File: config.mk
export PLATFORM = ihp-sg13g2
export DESIGN_NAME = multi_delay_timer
export DESIGN_NICKNAME = d
export VERILOG_FILES = /design/src/rtl/multi_delay_pkg.sv /design/src/rtl/delay_channel.sv /design/src/rtl/multi_delay_timer.sv
export SDC_FILE = /design/constraint.sdc
export NUM_CORES = 1
export LEC_CHECK = 0
export ABC_AREA = 1
export BUFFER_PORTS_ARGS = -buffer_cell sg13g2_buf_2
export CAP_MARGIN = 20
export CORE_MARGIN = 20
export CORE_UTILIZATION = 55
export CTS_BUF_LIST = sg13g2_buf_8
export CTS_CLUSTER_DIAMETER = 200
export DETAILED_ROUTE_END_ITERATION = 8
export PLACE_DENSITY = 0.75
export SYNTH_ARGS = -nofsm -noshare
export SYNTH_HDL_FRONTEND = slang
export SYNTH_SLANG_ARGS = --single-unit
File: constraint.sdc
create_clock -name clk -period 1.63 [get_ports clk]
set_input_delay 0 -clock clk [delete_from_list [all_inputs] [get_ports clk]]
set_output_delay 0 -clock clk [all_outputs]
set_load 0.03 [all_outputs]
File: src/rtl/multi_delay_pkg.sv
// =============================================================================
// Module      : multi_delay_pkg
// Description : Shared types and default constants for the multi-channel delay timer.
// Revision    : 1.0 - initial release
// =============================================================================
`default_nettype none

package multi_delay_pkg;

    typedef enum logic [1:0] {
        IDLE = 2'd0,
        RUN  = 2'd1,
        DONE = 2'd2
    } chan_state_t;

    typedef enum logic {
        MODE_PERIODIC = 1'b0,
        MODE_ONESHOT  = 1'b1
    } mode_t;

    localparam int c_CBITS     = 13;
    localparam int c_DEFAULT_N = 7500;

    // Maps the raw one-shot config bit onto the mode encoding.
    function automatic mode_t to_mode(input logic oneshot);
        return oneshot ? MODE_ONESHOT : MODE_PERIODIC;
    endfunction

endpackage

`default_nettype wire

File: src/rtl/delay_channel.sv
// =============================================================================
// Module      : delay_channel
// Description : One timer channel: IDLE/RUN/DONE FSM, counter, shadowed period/mode.
// Revision    : 1.0 - initial release
// =============================================================================
`default_nettype none

module delay_channel
    import multi_delay_pkg::*;
#(
    parameter int CBITS     = c_CBITS,
    parameter int DEFAULT_N = c_DEFAULT_N
) (
    input  logic             clk,
    input  logic             rst,
    input  logic             i_en,
    input  logic             i_cfg_we,
    input  logic [CBITS-1:0] i_cfg_period,
    input  logic             i_cfg_oneshot,
    output logic             o_sig,
    output logic             o_flg,
    output logic             o_done,
    output logic             o_err
);

    localparam logic [CBITS-1:0] c_RST_PERIOD = CBITS'(DEFAULT_N);

    chan_state_t      r_state;
    chan_state_t      w_state_nxt;
    logic [CBITS-1:0] r_cnt;
    logic [CBITS-1:0] r_period_act;
    logic [CBITS-1:0] r_period_shd;
    mode_t            r_mode_act;
    mode_t            r_mode_shd;
    logic             r_err;

    logic             w_at_period;
    logic             w_below_period;
    logic             w_over_period;
    logic             w_load_act;

    assign w_at_period    = (r_cnt == r_period_act);
    assign w_below_period = (r_cnt <  r_period_act);
    assign w_over_period  = (r_cnt >  r_period_act);

    // Active values only move when the channel is not mid-period, so a new
    // period can never cut the running one short or stretch it past its end.
    assign w_load_act = (r_state != RUN) || w_at_period;

    // -------------------------------------------------------------------------
    // State register
    // -------------------------------------------------------------------------
    always_ff @(posedge clk) begin
        if (rst) begin
            r_state <= IDLE;
        end else begin
            r_state <= w_state_nxt;
        end
    end

    // -------------------------------------------------------------------------
    // Next-state logic
    // -------------------------------------------------------------------------
    always_comb begin
        w_state_nxt = r_state;
        case (r_state)
            IDLE: begin
                if (i_en) begin
                    w_state_nxt = RUN;
                end
            end
            RUN: begin
                if (!i_en) begin
                    w_state_nxt = IDLE;
                end else if (w_at_period && (r_mode_act == MODE_ONESHOT)) begin
                    w_state_nxt = DONE;
                end
            end
            DONE: begin
                if (!i_en) begin
                    w_state_nxt = IDLE;
                end
            end
            default: begin
                w_state_nxt = IDLE;
            end
        endcase
    end

    // -------------------------------------------------------------------------
    // Output logic
    // -------------------------------------------------------------------------
    always_comb begin
        o_sig  = 1'b0;
        o_flg  = 1'b0;
        o_done = 1'b0;
        case (r_state)
            RUN: begin
                o_sig = w_at_period;
                o_flg = w_below_period;
            end
            DONE: begin
                o_done = 1'b1;
            end
            default: begin
                o_sig  = 1'b0;
            end
        endcase
    end

    assign o_err = r_err;

    // -------------------------------------------------------------------------
    // Counter: advances only while running below the period, else returns to 0
    // -------------------------------------------------------------------------
    always_ff @(posedge clk) begin
        if (rst) begin
            r_cnt <= '0;
        end else if ((r_state == RUN) && i_en && !w_at_period) begin
            r_cnt <= r_cnt + 1'b1;
        end else begin
            r_cnt <= '0;
        end
    end

    // -------------------------------------------------------------------------
    // Shadow and active configuration
    // -------------------------------------------------------------------------
    always_ff @(posedge clk) begin
        if (rst) begin
            r_period_shd <= c_RST_PERIOD;
            r_mode_shd   <= MODE_PERIODIC;
        end else if (i_cfg_we) begin
            r_period_shd <= i_cfg_period;
            r_mode_shd   <= to_mode(i_cfg_oneshot);
        end
    end

    // Copies the pre-write shadow when a write lands on a wrap cycle.
    always_ff @(posedge clk) begin
        if (rst) begin
            r_period_act <= c_RST_PERIOD;
            r_mode_act   <= MODE_PERIODIC;
        end else if (w_load_act) begin
            r_period_act <= r_period_shd;
            r_mode_act   <= r_mode_shd;
        end
    end

    // -------------------------------------------------------------------------
    // Sticky overrun flag
    // -------------------------------------------------------------------------
    always_ff @(posedge clk) begin
        if (rst) begin
            r_err <= 1'b0;
        end else if ((r_state == RUN) && w_over_period) begin
            r_err <= 1'b1;
        end
    end

endmodule

`default_nettype wire

File: src/rtl/multi_delay_timer.sv
// =============================================================================
// Module      : multi_delay_timer
// Description : Array of independent programmable delay channels with a shared config port.
// Revision    : 1.0 - initial release
// =============================================================================
`default_nettype none

module multi_delay_timer
    import multi_delay_pkg::*;
#(
    parameter int  CHANNELS  = 4,
    parameter int  CBITS     = c_CBITS,
    parameter int  DEFAULT_N = c_DEFAULT_N,
    localparam int CFG_CH_W  = (CHANNELS > 1) ? $clog2(CHANNELS) : 1
) (
    input  logic                clk,
    input  logic                rst,
    input  logic [CHANNELS-1:0] en,
    input  logic                cfg_we,
    input  logic [CFG_CH_W-1:0] cfg_ch,
    input  logic [CBITS-1:0]    cfg_period,
    input  logic                cfg_oneshot,
    output logic [CHANNELS-1:0] sig,
    output logic [CHANNELS-1:0] flg,
    output logic [CHANNELS-1:0] done,
    output logic [CHANNELS-1:0] err
);

    logic [CHANNELS-1:0] w_ch_we;

    // Channel indices with no matching instance decode to no strobe at all.
    always_comb begin
        w_ch_we = '0;
        for (int i = 0; i < CHANNELS; i++) begin
            if (cfg_we && (int'(cfg_ch) == i)) begin
                w_ch_we[i] = 1'b1;
            end
        end
    end

    for (genvar gi = 0; gi < CHANNELS; gi++) begin : g_chan
        delay_channel #(
            .CBITS     (CBITS),
            .DEFAULT_N (DEFAULT_N)
        ) u_chan (
            .clk           (clk),
            .rst           (rst),
            .i_en          (en[gi]),
            .i_cfg_we      (w_ch_we[gi]),
            .i_cfg_period  (cfg_period),
            .i_cfg_oneshot (cfg_oneshot),
            .o_sig         (sig[gi]),
            .o_flg         (flg[gi]),
            .o_done        (done[gi]),
            .o_err         (err[gi])
        );
    end

endmodule

`default_nettype wire

==> results of run 1 <==
[placed cells by master (no fill, tap or decap), types with 9 or more instances in the layout]
master and instances:
o21ai_1 126, buf_1 50, buf_8 50, dlygate4sd3_1 20, nor2b_1 17, a22oi_1 9
tiehi 176, dfrbpq_1 176, inv_1 186, nand2_2 32, nand2_1 85, buf_2 42
a21oi_1 141, nor2_1 91, nor3_1 61, nor2_2 21
[sequential cells by signal, indices dropped and copies added, names as in the netlist]
name	flops
g_chan.u_chan.o_err	4
g_chan.u_chan.r_cnt	52
g_chan.u_chan.r_mode_act	4
g_chan.u_chan.r_mode_shd	4
g_chan.u_chan.r_period_act	52
g_chan.u_chan.r_period_shd	52
g_chan.u_chan.r_state	8
[cell type report]
cell class | instances | area (um^2)
inverters | 183 | 1038
multi-input cells | 624 | 5565
clock buffers | 49 | 1156
repair buffers | 114 | 1109
flip-flops and latches | 176 | 8622
clock inverters | 16 | 87.09
fillers | 1430 | 9248
tie cells | 176 | 1277
[worst min path at each step]
stage | endpoint | slack (ns) | depth (start not counted)
2_1_floorplan | g_chan[0].u_chan.r_state[1] | 0.1 | 2
3_3_place_gp | g_chan[3].u_chan.o_err | 0.16 | 2
3_5_place_dp | g_chan[3].u_chan.o_err | 0.17 | 2
4_1_cts | g_chan[1].u_chan.r_period_shd[0] | 0.002 | 4
5_1_grt | g_chan[1].u_chan.r_period_shd[4] | 0.02 | 4
6_report | g_chan[1].u_chan.r_period_shd[4] | 0.02 | 4
[per-stage QoR]
step	util [%]	std cells	hold slack, ns
finish	67.09	1338	0.02441
global route	67.09	1338	0.02134
CTS	66.98	1336	0.002407
detailed placement	61.40	1251	0.1685
global placement	61.40	1251	0.1650
floorplan	-	1215	0.09957
[routing by layer]
layer / up-vias / GRT usage, % / part of all wire (%)
Metal5: - / 0 / 0
Metal1: 3898 / - / -
Metal2: 2932 / 22.02 / 59
Metal3: 106 / 11.92 / 40
Metal4: 0 / 0 / 1.6
[timing repair]
item,CTS,global route
setup buffers,0,2
endpoints found under the hold margin,85,0
setup endpoints to repair,0,35
hold buffers,20,0
resized for setup,0,5
[critical path, cell delays in order (launching register included)]
cell and delay [ns]:
dfrbpq_1 0.23, xnor2_1 0.11, nand3_1 0.13, nand2_1 0.06
nand2_1 0.05, nand2_1 0.04, nand2_1 0.05, nand2_1 0.04
nand2_1 0.05, nand2_1 0.04, nand2_1 0.05, nand2_1 0.05
nand2_1 0.06, nand2_2 0.05, nor2b_1 0.04, buf_2 0.11
[cells by family after synthesis]
family,after synthesis,synth area share (%)
flip-flops,176,54.66
AND/OR/NAND/NOR,340,18.47
other,1,0.04601
buffers and inverters,239,10.11
AO/OA/AOI/OAI,276,15.97
XOR/XNOR,8,0.7362
[where the power goes]
group	total (uW)	internal [uW]	switching, uW
clock network	3520	2230	1290
logic	421	142	279
registers	5930	5880	56.4
==> results.txt, run 1 <==
Worst-path clk slew = 0.03 ns
CTS tree = done
Die Area = 0.04383 mm^2
end of the critical path = flg[0]
TNS Setup = 0 ns
ys flop type = dfrbpq_1
Crit Path Class = reg2out
Synth warnings = 1
synth top area cells = dfrbpq_1 (55%), a21oi_1 (8.1%), o21ai_1 (7.2%)
Setup crit start = g_chan[0].u_chan.r_period_act[2]
Least-Margin Pin Slew = 0.5091 ns
failing checks = fanout limit
initial antenna violation count = 0
Synth Cell Area = 0.01577 mm^2
detail-routed via count per cell = 5.184
most common cell in the synthesized netlist = dfrbpq_1
power density over the cells = 523.9 mW/mm^2
HP Class = in2reg
CTS Buffer Depth = 3
WL Metal4 = 418 um
top-area cell type share of the netlist area = 54.66%
Syn-to-layout area delta = 19.52%
Skew-Pair Late Insertion Delay = 0.31 ns
post-synth cell types = 28
vias in the first global route = 7116
Critical Path RT = 1.63 ns
RSZ-0062 raised after global routing = no
Post-route DRC = 0
worst reg2reg path startpoint = g_chan[0].u_chan.r_period_act[2]
share of cells above drive strength 1 = 12.03%
status = finished with violations
vias post-DR = 6936
drt wl/cell = 19.57 um
clock skew = 0.006945 ns
Antenna Cells = 0
slew margin rel. = 79.70%
Setup violations, final = 0
I/O pin count = 39
crit path DAT = 1.46 ns
drt total wl = 26.18 mm
max-cap viol count = 0
cells on worst reg2reg path = 9
Synth area leader = dfrbpq_1
Mapped Cells = 1040
Total GRT Usage = 8.189%
Place WS = 0.1222 ns
RePlAce Congestion = 0.5059
final setup margin = 0.1666 ns
DRT iter0 DRCs = 343
gr ovfl total = 0
Initial Utilization = 56.13%
Synth Register Bits = 176
first-pass GRT wire length = 42.93 mm
post-route ant nets = 0
routed wl Metal3 = 10.44 mm
Pleak = 0.6730 uW
die width = 209.4 um
H-tree levels = 5
Synth top cells by count = dfrbpq_1 (176), inv_1 (171), a21oi_1 (141)
cell area after layout = 0.01885 mm^2
Max Freq = 0.6833 GHz
Hold Vio Cnt, Final = 0
total CTS buffers = 49
post-synthesis sequential area ratio = 54.66%
Reg-to-Reg End = g_chan[0].u_chan.r_cnt[1]
Hold Crit Start = cfg_ch[1]
num tapcells = 0
Mapped Avg Cell Area = 15.17 um^2
clock sink count = 176
crit end category = primary output
Metal2 WL = 15.32 mm
nets@finish = 1347
CP Launch Type = register
Critical Path Fanout Max = 4
Max Slew Vio Count = 0
standard-cell row count = 44
core footprint = 0.02810 mm^2
max-fanout violation count = 1
Die Y-Extent = 209.4 um
largest net degree at the start of global routing = 17
port bufs = 38
reg2reg setup slack = 0.17 ns
total power = 9877 uW
Final HPWL DP = 19.81 mm
Peak VDD IR = 12.52 mV
root buf cell = buf_8
crit path time final = 1.463 ns
Tcrit/Tclk final = 89.78%
post-place instance area = 0.01725 mm^2
DR pass1 iterations = 4
Note: power is estimated with default switching activity, not from simulation.
==> run 2: changes to the inputs <==
clock period = 1.8 ns   (was 1.63 ns; I/O delays follow)
==> results.txt, run 2 (synthesized netlist as in run 1, its figures left out) <==
standard-cell row count = 44 (unchanged)
Setup crit start = g_chan[2].u_chan.r_cnt[11] (was g_chan[0].u_chan.r_period_act[2])
Pleak = 0.6794 uW (was 0.6730 uW)
Worst-path clk slew = 0.03 ns (about the same)
share of cells above drive strength 1 = 11.56% (was 12.03%)
gr ovfl total = 0 (unchanged)
# Post-CTS Setup Buffers = 0 (unchanged)
DRT iter0 DRCs = 357 (was 343)
Psw = 1447 uW (was 1629 uW)
CTS Buffer Depth = 3 (unchanged)
die width = 209.4 um (unchanged)
Reg-to-Reg End = g_chan[2].u_chan.r_cnt[8] (was g_chan[0].u_chan.r_cnt[1])
Die Y-Extent = 209.4 um (unchanged)
Post-route DRC = 0 (unchanged)
root buf cell = buf_8 (unchanged)
largest net degree at the start of global routing = 17 (unchanged)
vias post-DR = 6907 (was 6936)
Max Freq = 0.6259 GHz
most frequent cells in the layout = inv_1 (187), dfrbpq_1 (176), tiehi (176) (was inv_1 (186), dfrbpq_1 (176), tiehi (176))
vias in the first global route = 6897 (was 7116)
slew margin rel. = 86.15% (was 79.70%)
reg2reg setup slack = 0.20 ns (was 0.17 ns)
CTS tree = done (unchanged)
Regs by FF count = g_chan.u_chan.r_cnt x52, g_chan.u_chan.r_period_act x52, g_chan.u_chan.r_period_shd x52 (unchanged)
crit end category = register (was primary output)
switch share = 16.23% (was 16.49%)
worst reg2reg path startpoint = g_chan[2].u_chan.r_cnt[11] (was g_chan[0].u_chan.r_period_act[2])
Skew-Pair Late Insertion Delay = 0.30 ns (was 0.31 ns)
Critical Path Fanout Max = 8 (was 4)
num tapcells = 0 (unchanged)
WHS Path Cells = 4 (unchanged)
first-pass GRT wire length = 40.89 mm (was 42.93 mm)
TNS Setup = 0 ns (unchanged)
H-tree levels = 5 (unchanged)
clock power share = 35.6% (was 35.7%)
crit path time final = 1.598 ns
max-fanout violation count = 1 (unchanged)
Crit Path Class = reg2reg (was reg2out)
DR pass1 iterations = 4 (unchanged)
cells on worst reg2reg path = 11 (was 9)
Least-Margin Pin Slew = 0.3473 ns (was 0.5091 ns)
core footprint = 0.02810 mm^2 (unchanged)
Initial Utilization = 56.13% (unchanged)
clock sink count = 176 (unchanged)
total power = 8914 uW (was 9877 uW)
Total GRT Usage = 7.728% (was 8.189%)
Syn-to-layout area delta = 19.00% (was 19.52%)
Antenna Cells = 0 (unchanged)
I/O pin count = 39 (unchanged)
post-route ant nets = 0 (unchanged)
Peak VDD IR = 7.028 mV (was 12.52 mV)
nets@finish = 1341 (was 1347)
Setup violations, final = 0 (unchanged)
RePlAce Congestion = 0.5057 (was 0.5059)
status = finished with violations (unchanged)
Die Area = 0.04383 mm^2 (unchanged)
RSZ-0062 raised after global routing = no (unchanged)
commonest non-fill, non-tap cell in the layout = inv_1 (unchanged)
P_int = 7466 uW (was 8248 uW)
clock skew = 0.005097 ns (was 0.006945 ns)
max-cap viol count = 0 (unchanged)
combinational power share = 4.2% (was 4.3%)
CP Launch Type = register (unchanged)
Hold Vio Cnt, Final = 0 (unchanged)
total CTS buffers = 49 (unchanged)
Max Slew Vio Count = 0 (unchanged)
HP Class = in2reg (unchanged)
detail-routed via count per cell = 5.185 (was 5.184)
drt wl/cell = 18.57 um (was 19.57 um)
failing checks = fanout limit (unchanged)
power density over the cells = 474.8 mW/mm^2 (was 523.9 mW/mm^2)
hold slack final = 0.01649 ns (was 0.02441 ns)
crit path DAT = 1.78 ns (was 1.46 ns)
drt total wl = 24.74 mm (was 26.18 mm)
Reg power frac = 60.3% (was 60.1%)
Hold Crit Start = cfg_ch[1] (unchanged)
initial antenna violation count = 0 (unchanged)
port bufs = 38 (unchanged)
Hold EP = g_chan[0].u_chan.r_period_shd[5] (was g_chan[1].u_chan.r_period_shd[4])
Critical Path RT = 1.98 ns (was 1.63 ns)
Tcrit/Tclk final = 88.76%
Final HPWL DP = 18.99 mm (was 19.81 mm)
[run 2: stage by stage]
step | cells | setup WS (ns) | cell area (um^2) | utilization [%]
finish | 1332 | 0.2022 | 18770 | 66.80
global route | 1332 | 0.05122 | 18770 | 66.80
CTS | 1332 | 0.2006 | 18770 | 66.79
detailed placement | 1247 | 0.2267 | 17200 | 61.20
global placement | 1247 | 0.1951 | 17200 | 61.20
floorplan | 1215 | 0.5754 | 17040 | -
[run 2: final cells by class]
| class | instances | area (um^2) |
|---|---|---|
| Fill cell | 1416 | 9330 |
| Sequential cell | 176 | 8622 |
| Multi-Input combinational cell | 624 | 5554 |
| Tie cell | 176 | 1277 |
| Clock buffer | 49 | 1156 |
| Timing Repair Buffer | 108 | 1040 |
| Inverter | 183 | 1036 |
| Clock inverter | 16 | 87.09 |
[run 2: worst max path at each step]
stage / end / slack, ns / cells past startpoint
2_1_floorplan: g_chan[1].u_chan.r_cnt[10] / 0.58 / 12
3_3_place_gp: g_chan[0].u_chan.r_cnt[1] / 0.20 / 9
3_5_place_dp: g_chan[0].u_chan.r_cnt[1] / 0.23 / 9
4_1_cts: g_chan[2].u_chan.r_cnt[11] / 0.20 / 11
5_1_grt: g_chan[0].u_chan.r_cnt[4] / 0.05 / 9
6_report: g_chan[2].u_chan.r_cnt[8] / 0.20 / 11
[run 2: repair_timing]
action	in CTS	in global routing
hold endpoints to repair	86	0
setup endpoints to repair	0	4
gates resized for setup	0	1
hold buffers	20	0
[run 2: worst max-delay path, stage by stage, from the launching register on]
cell	delay [ns]
dfrbpq_1	0.22
inv_1	0.05
nand2_1	0.03
nand4_1	0.21
nor4_2	0.15
nand4_1	0.12
or2_1	0.17
nand2_2	0.11
inv_4	0.05
nand3_1	0.11
buf_1	0.19
nor3_1	0.06
[run 2: power by group through the flow]
stage               logic [uW]  clock network, uW  registers, uW
floorplan                  256                  0           5400
global placement           330                  0           5410
detailed placement         336                  0           5410
CTS                        366               3220           5370
global route               425               3390           5380
finish                     370               3170           5370
[run 2: per-layer routing]
metal / track usage, % / wire [um] / share of wire (%) / vias up
Metal5: 0 / 0 / 0 / -
Metal4: 0 / 832 / 3.4 / 0
Metal3: 11.71 / 10380 / 42 / 122
Metal2: 20.17 / 13520 / 55 / 2906
Metal1: - / - / - / 3879
==> run 3: changes to the inputs <==
SYNTH_HIERARCHICAL = 1   (was not set)
==> results.txt, run 3 <==
CP Launch Type = register (unchanged)
RSZ-0062 raised after global routing = no (unchanged)
area of the multi-input gates = 0.005804 mm^2 (was 0.005554 mm^2)
commonest non-fill, non-tap cell in the layout = inv_1 (unchanged)
die width = 209.7 um (was 209.4 um)
Pleak = 0.6744 uW (was 0.6794 uW)
Initial Utilization = 56.19% (was 56.13%)
Final HPWL DP = 19.58 mm (was 18.99 mm)
DRT iter0 DRCs = 315 (was 357)
post-CTS sizing = 0 (unchanged)
reg2reg setup slack = 0.18 ns (was 0.20 ns)
Synth warnings = 7 (was 1)
Mapped Cells = 1032 (was 1040)
crit end category = register (unchanged)
final core utilization = 67.40% (was 66.80%)
Antenna Cells = 0 (unchanged)
crit path time final = 1.618 ns (was 1.598 ns)
Crit Path Class = reg2reg (unchanged)
I/O pin count = 39 (unchanged)
FILL cells = 1392 (was 1416)
Regs by FF count = g_chan.u_chan/r_cnt x52, g_chan.u_chan/r_period_act x52, g_chan.u_chan/r_period_shd x52 (was g_chan.u_chan.r_cnt x52, g_chan.u_chan.r_period_act x52, g_chan.u_chan.r_period_shd x52)
most frequent cells in the layout = inv_1 (186), dfrbpq_1 (176), tiehi (176) (was inv_1 (187), dfrbpq_1 (176), tiehi (176))
port bufs = 38 (unchanged)
detail-routed via count per cell = 5.234 (was 5.185)
clock sink count = 176 (unchanged)
Metal2 WL = 14.48 mm (was 13.52 mm)
drt total wl = 26.01 mm (was 24.74 mm)
Peak VDD IR = 6.439 mV (was 7.028 mV)
vias in the first global route = 7061 (was 6897)
Max Freq = 0.6182 GHz (was 0.6259 GHz)
core footprint = 0.02818 mm^2 (was 0.02810 mm^2)
CTS tree = done (unchanged)
standard-cell row count = 44 (unchanged)
num tapcells = 0 (unchanged)
Total GRT Usage = 8.073% (was 7.728%)
nets@finish = 1347 (was 1341)
RePlAce Congestion = 0.4981 (was 0.5057)
ys flop type = dfrbpq_1 (unchanged)
Synth Cell Area = 0.01584 mm^2 (was 0.01577 mm^2)
clock skew = 0.005189 ns (was 0.005097 ns)
drt wl/cell = 19.44 um (was 18.57 um)
Mapped Avg Cell Area = 15.35 um^2 (was 15.17 um^2)
WHS Path Cells = 4 (unchanged)
failing checks = fanout limit (unchanged)
Skew-Pair Late Insertion Delay = 0.31 ns (was 0.30 ns)
Hold Vio Cnt, Final = 0 (unchanged)
WL Metal4 = 672 um (was 832 um)
Worst-path clk slew = 0.03 ns (about the same)
H-tree levels = 5 (unchanged)
post-synth cell types = 30 (was 28)
largest net degree at the start of global routing = 17 (unchanged)
post-route ant nets = 0 (unchanged)
Synth area leader = dfrbpq_1 (unchanged)
Synth Register Bits = 176 (unchanged)
crit path DAT = 1.80 ns (was 1.78 ns)
TNS Setup = 0 ns (unchanged)
gr ovfl total = 0 (unchanged)
Max Slew Vio Count = 0 (unchanged)
Syn-to-layout area delta = 19.94% (was 19.00%)
slew margin rel. = 86.26% (was 86.15%)
root buf cell = buf_8 (unchanged)
initial antenna violation count = 0 (unchanged)
routed wl Metal3 = 10.84 mm (was 10.38 mm)
vias post-DR = 7003 (was 6907)
cells on worst reg2reg path = 11 (unchanged)
total CTS buffers = 49 (unchanged)
Die Area = 0.04397 mm^2 (was 0.04383 mm^2)
Die Y-Extent = 209.7 um (was 209.4 um)
post-synthesis sequential area ratio = 54.45% (was 54.66%)
Critical Path RT = 1.98 ns (about the same)
status = finished with violations (unchanged)
HP Class = in2reg (unchanged)
Reg area = 0.008622 mm^2 (unchanged)
Setup violations, final = 0 (unchanged)
top-area cell type share of the netlist area = 54.45% (was 54.66%)
DR pass1 iterations = 4 (unchanged)
Tcrit/Tclk final = 89.87% (was 88.76%)
power density over the cells = 472.1 mW/mm^2 (was 474.8 mW/mm^2)
Least-Margin Pin Slew = 0.3445 ns (was 0.3473 ns)
total power = 8966 uW (was 8914 uW)
Synth top cells by count = dfrbpq_1 (176), inv_1 (170), a21oi_1 (131) (was dfrbpq_1 (176), inv_1 (171), a21oi_1 (141))
CTS Buffer Depth = 3 (unchanged)
share of cells above drive strength 1 = 13.60% (was 11.56%)
synth top area cells = dfrbpq_1 (54%), a21oi_1 (7.5%), o21ai_1 (6.9%) (was dfrbpq_1 (55%), a21oi_1 (8.1%), o21ai_1 (7.2%))
most common cell in the synthesized netlist = dfrbpq_1 (unchanged)
Critical Path Fanout Max = 8 (unchanged)
max-fanout violation count = 1 (unchanged)
max-cap viol count = 0 (unchanged)
first-pass GRT wire length = 42.47 mm (was 40.89 mm)
Post-route DRC = 0 (unchanged)
==> run 3: changes by cell type after synthesis, moves of 5 or more <==
cell,change
buf_1,-20
nor3_1,-17
nand2b_1,+13
a21oi_1,-10
nand2_1,-10
nor2b_1,+10
nor3_2,+9
inv_2,+6
nand2_2,+6
nor4_1,+5
o21ai_1,-5
==> run 3: stage by stage <==
| stage | setup WS, ns | instance area [um^2] | hold WS [ns] | cells |
|---|---|---|---|---|
| final | 0.1824 | 18990 | 0.03943 | 1338 |
| after CTS | 0.2106 | 18990 | 0.02205 | 1338 |
| after global routing | 0.01515 | 18990 | 0.04788 | 1338 |
| after detailed placement | 0.2328 | 17460 | 0.1808 | 1255 |
| after floorplan | 0.5755 | 17080 | 0.1002 | 1204 |
| after global placement | 0.3216 | 17460 | 0.1793 | 1255 |
==> run 3: path summary, 6_finish.rpt <==
check	startpoint	to
worst min-delay path	cfg_we	g_chan[2].u_chan/r_period_shd[3]
worst max-delay path	g_chan[2].u_chan/r_cnt[10]	g_chan[2].u_chan/r_period_act[4]
worst max register to register	g_chan[2].u_chan/r_cnt[10]	g_chan[2].u_chan/r_period_act[4]
worst min register to register	g_chan[0].u_chan/r_state[1]	g_chan[0].u_chan/r_state[0]
==> run 3: logic make-up (layout without fill, tap and decap cells) <==
group,Yosys count,in the layout,share of synthesized area [%]
other cells,4,176,0.1833
xor+xnor,8,8,0.7333
compound gates,266,266,15.53
flops,176,176,54.45
buf+inv,219,353,8.719
simple gates,359,359,20.38
==> run 3: where the power goes <==
part / internal, uW / switching [uW]
clock network: 2020 / 1180
registers: 5320 / 50.3
logic: 134 / 260
==> run 3: area by class of cell <==
class,count,share of cell area [%]
sequential,176,45.40
tie,176,6.725
clock inverter,16,0.4585
multi-input combinational,633,30.56
timing repair buffer,101,5.178
inverter,187,5.598
clock buffer,49,6.085
==> run 3: what timing repair did <==
action / 4_1_cts / 5_1_grt
endpoints found under the hold margin: 78 / 0
hold buffers: 18 / 0
setup buffers: 0 / 0
setup endpoints to repair: 0 / 0
==> run 3: routing by layer <==
layer | part of all wire [%] | up-vias | global-route usage [%]
Metal1 | - | 3897 | -
Metal2 | 56 | 2999 | 20.74
Metal3 | 42 | 105 | 12.33
Metal4 | 2.6 | 2 | 0.1909
Metal5 | 0.058 | - | 0
==> run 3: critical path: stages (launching register included) <==
cell and delay (ns):
dfrbpq_1 0.18, inv_1 0.06, nand2_1 0.06, inv_1 0.04
nor4_1 0.21, nand4_1 0.13, nand2b_1 0.15, nand2_2 0.11
buf_1 0.18, buf_1 0.20, o21ai_1 0.09, a21oi_1 0.07
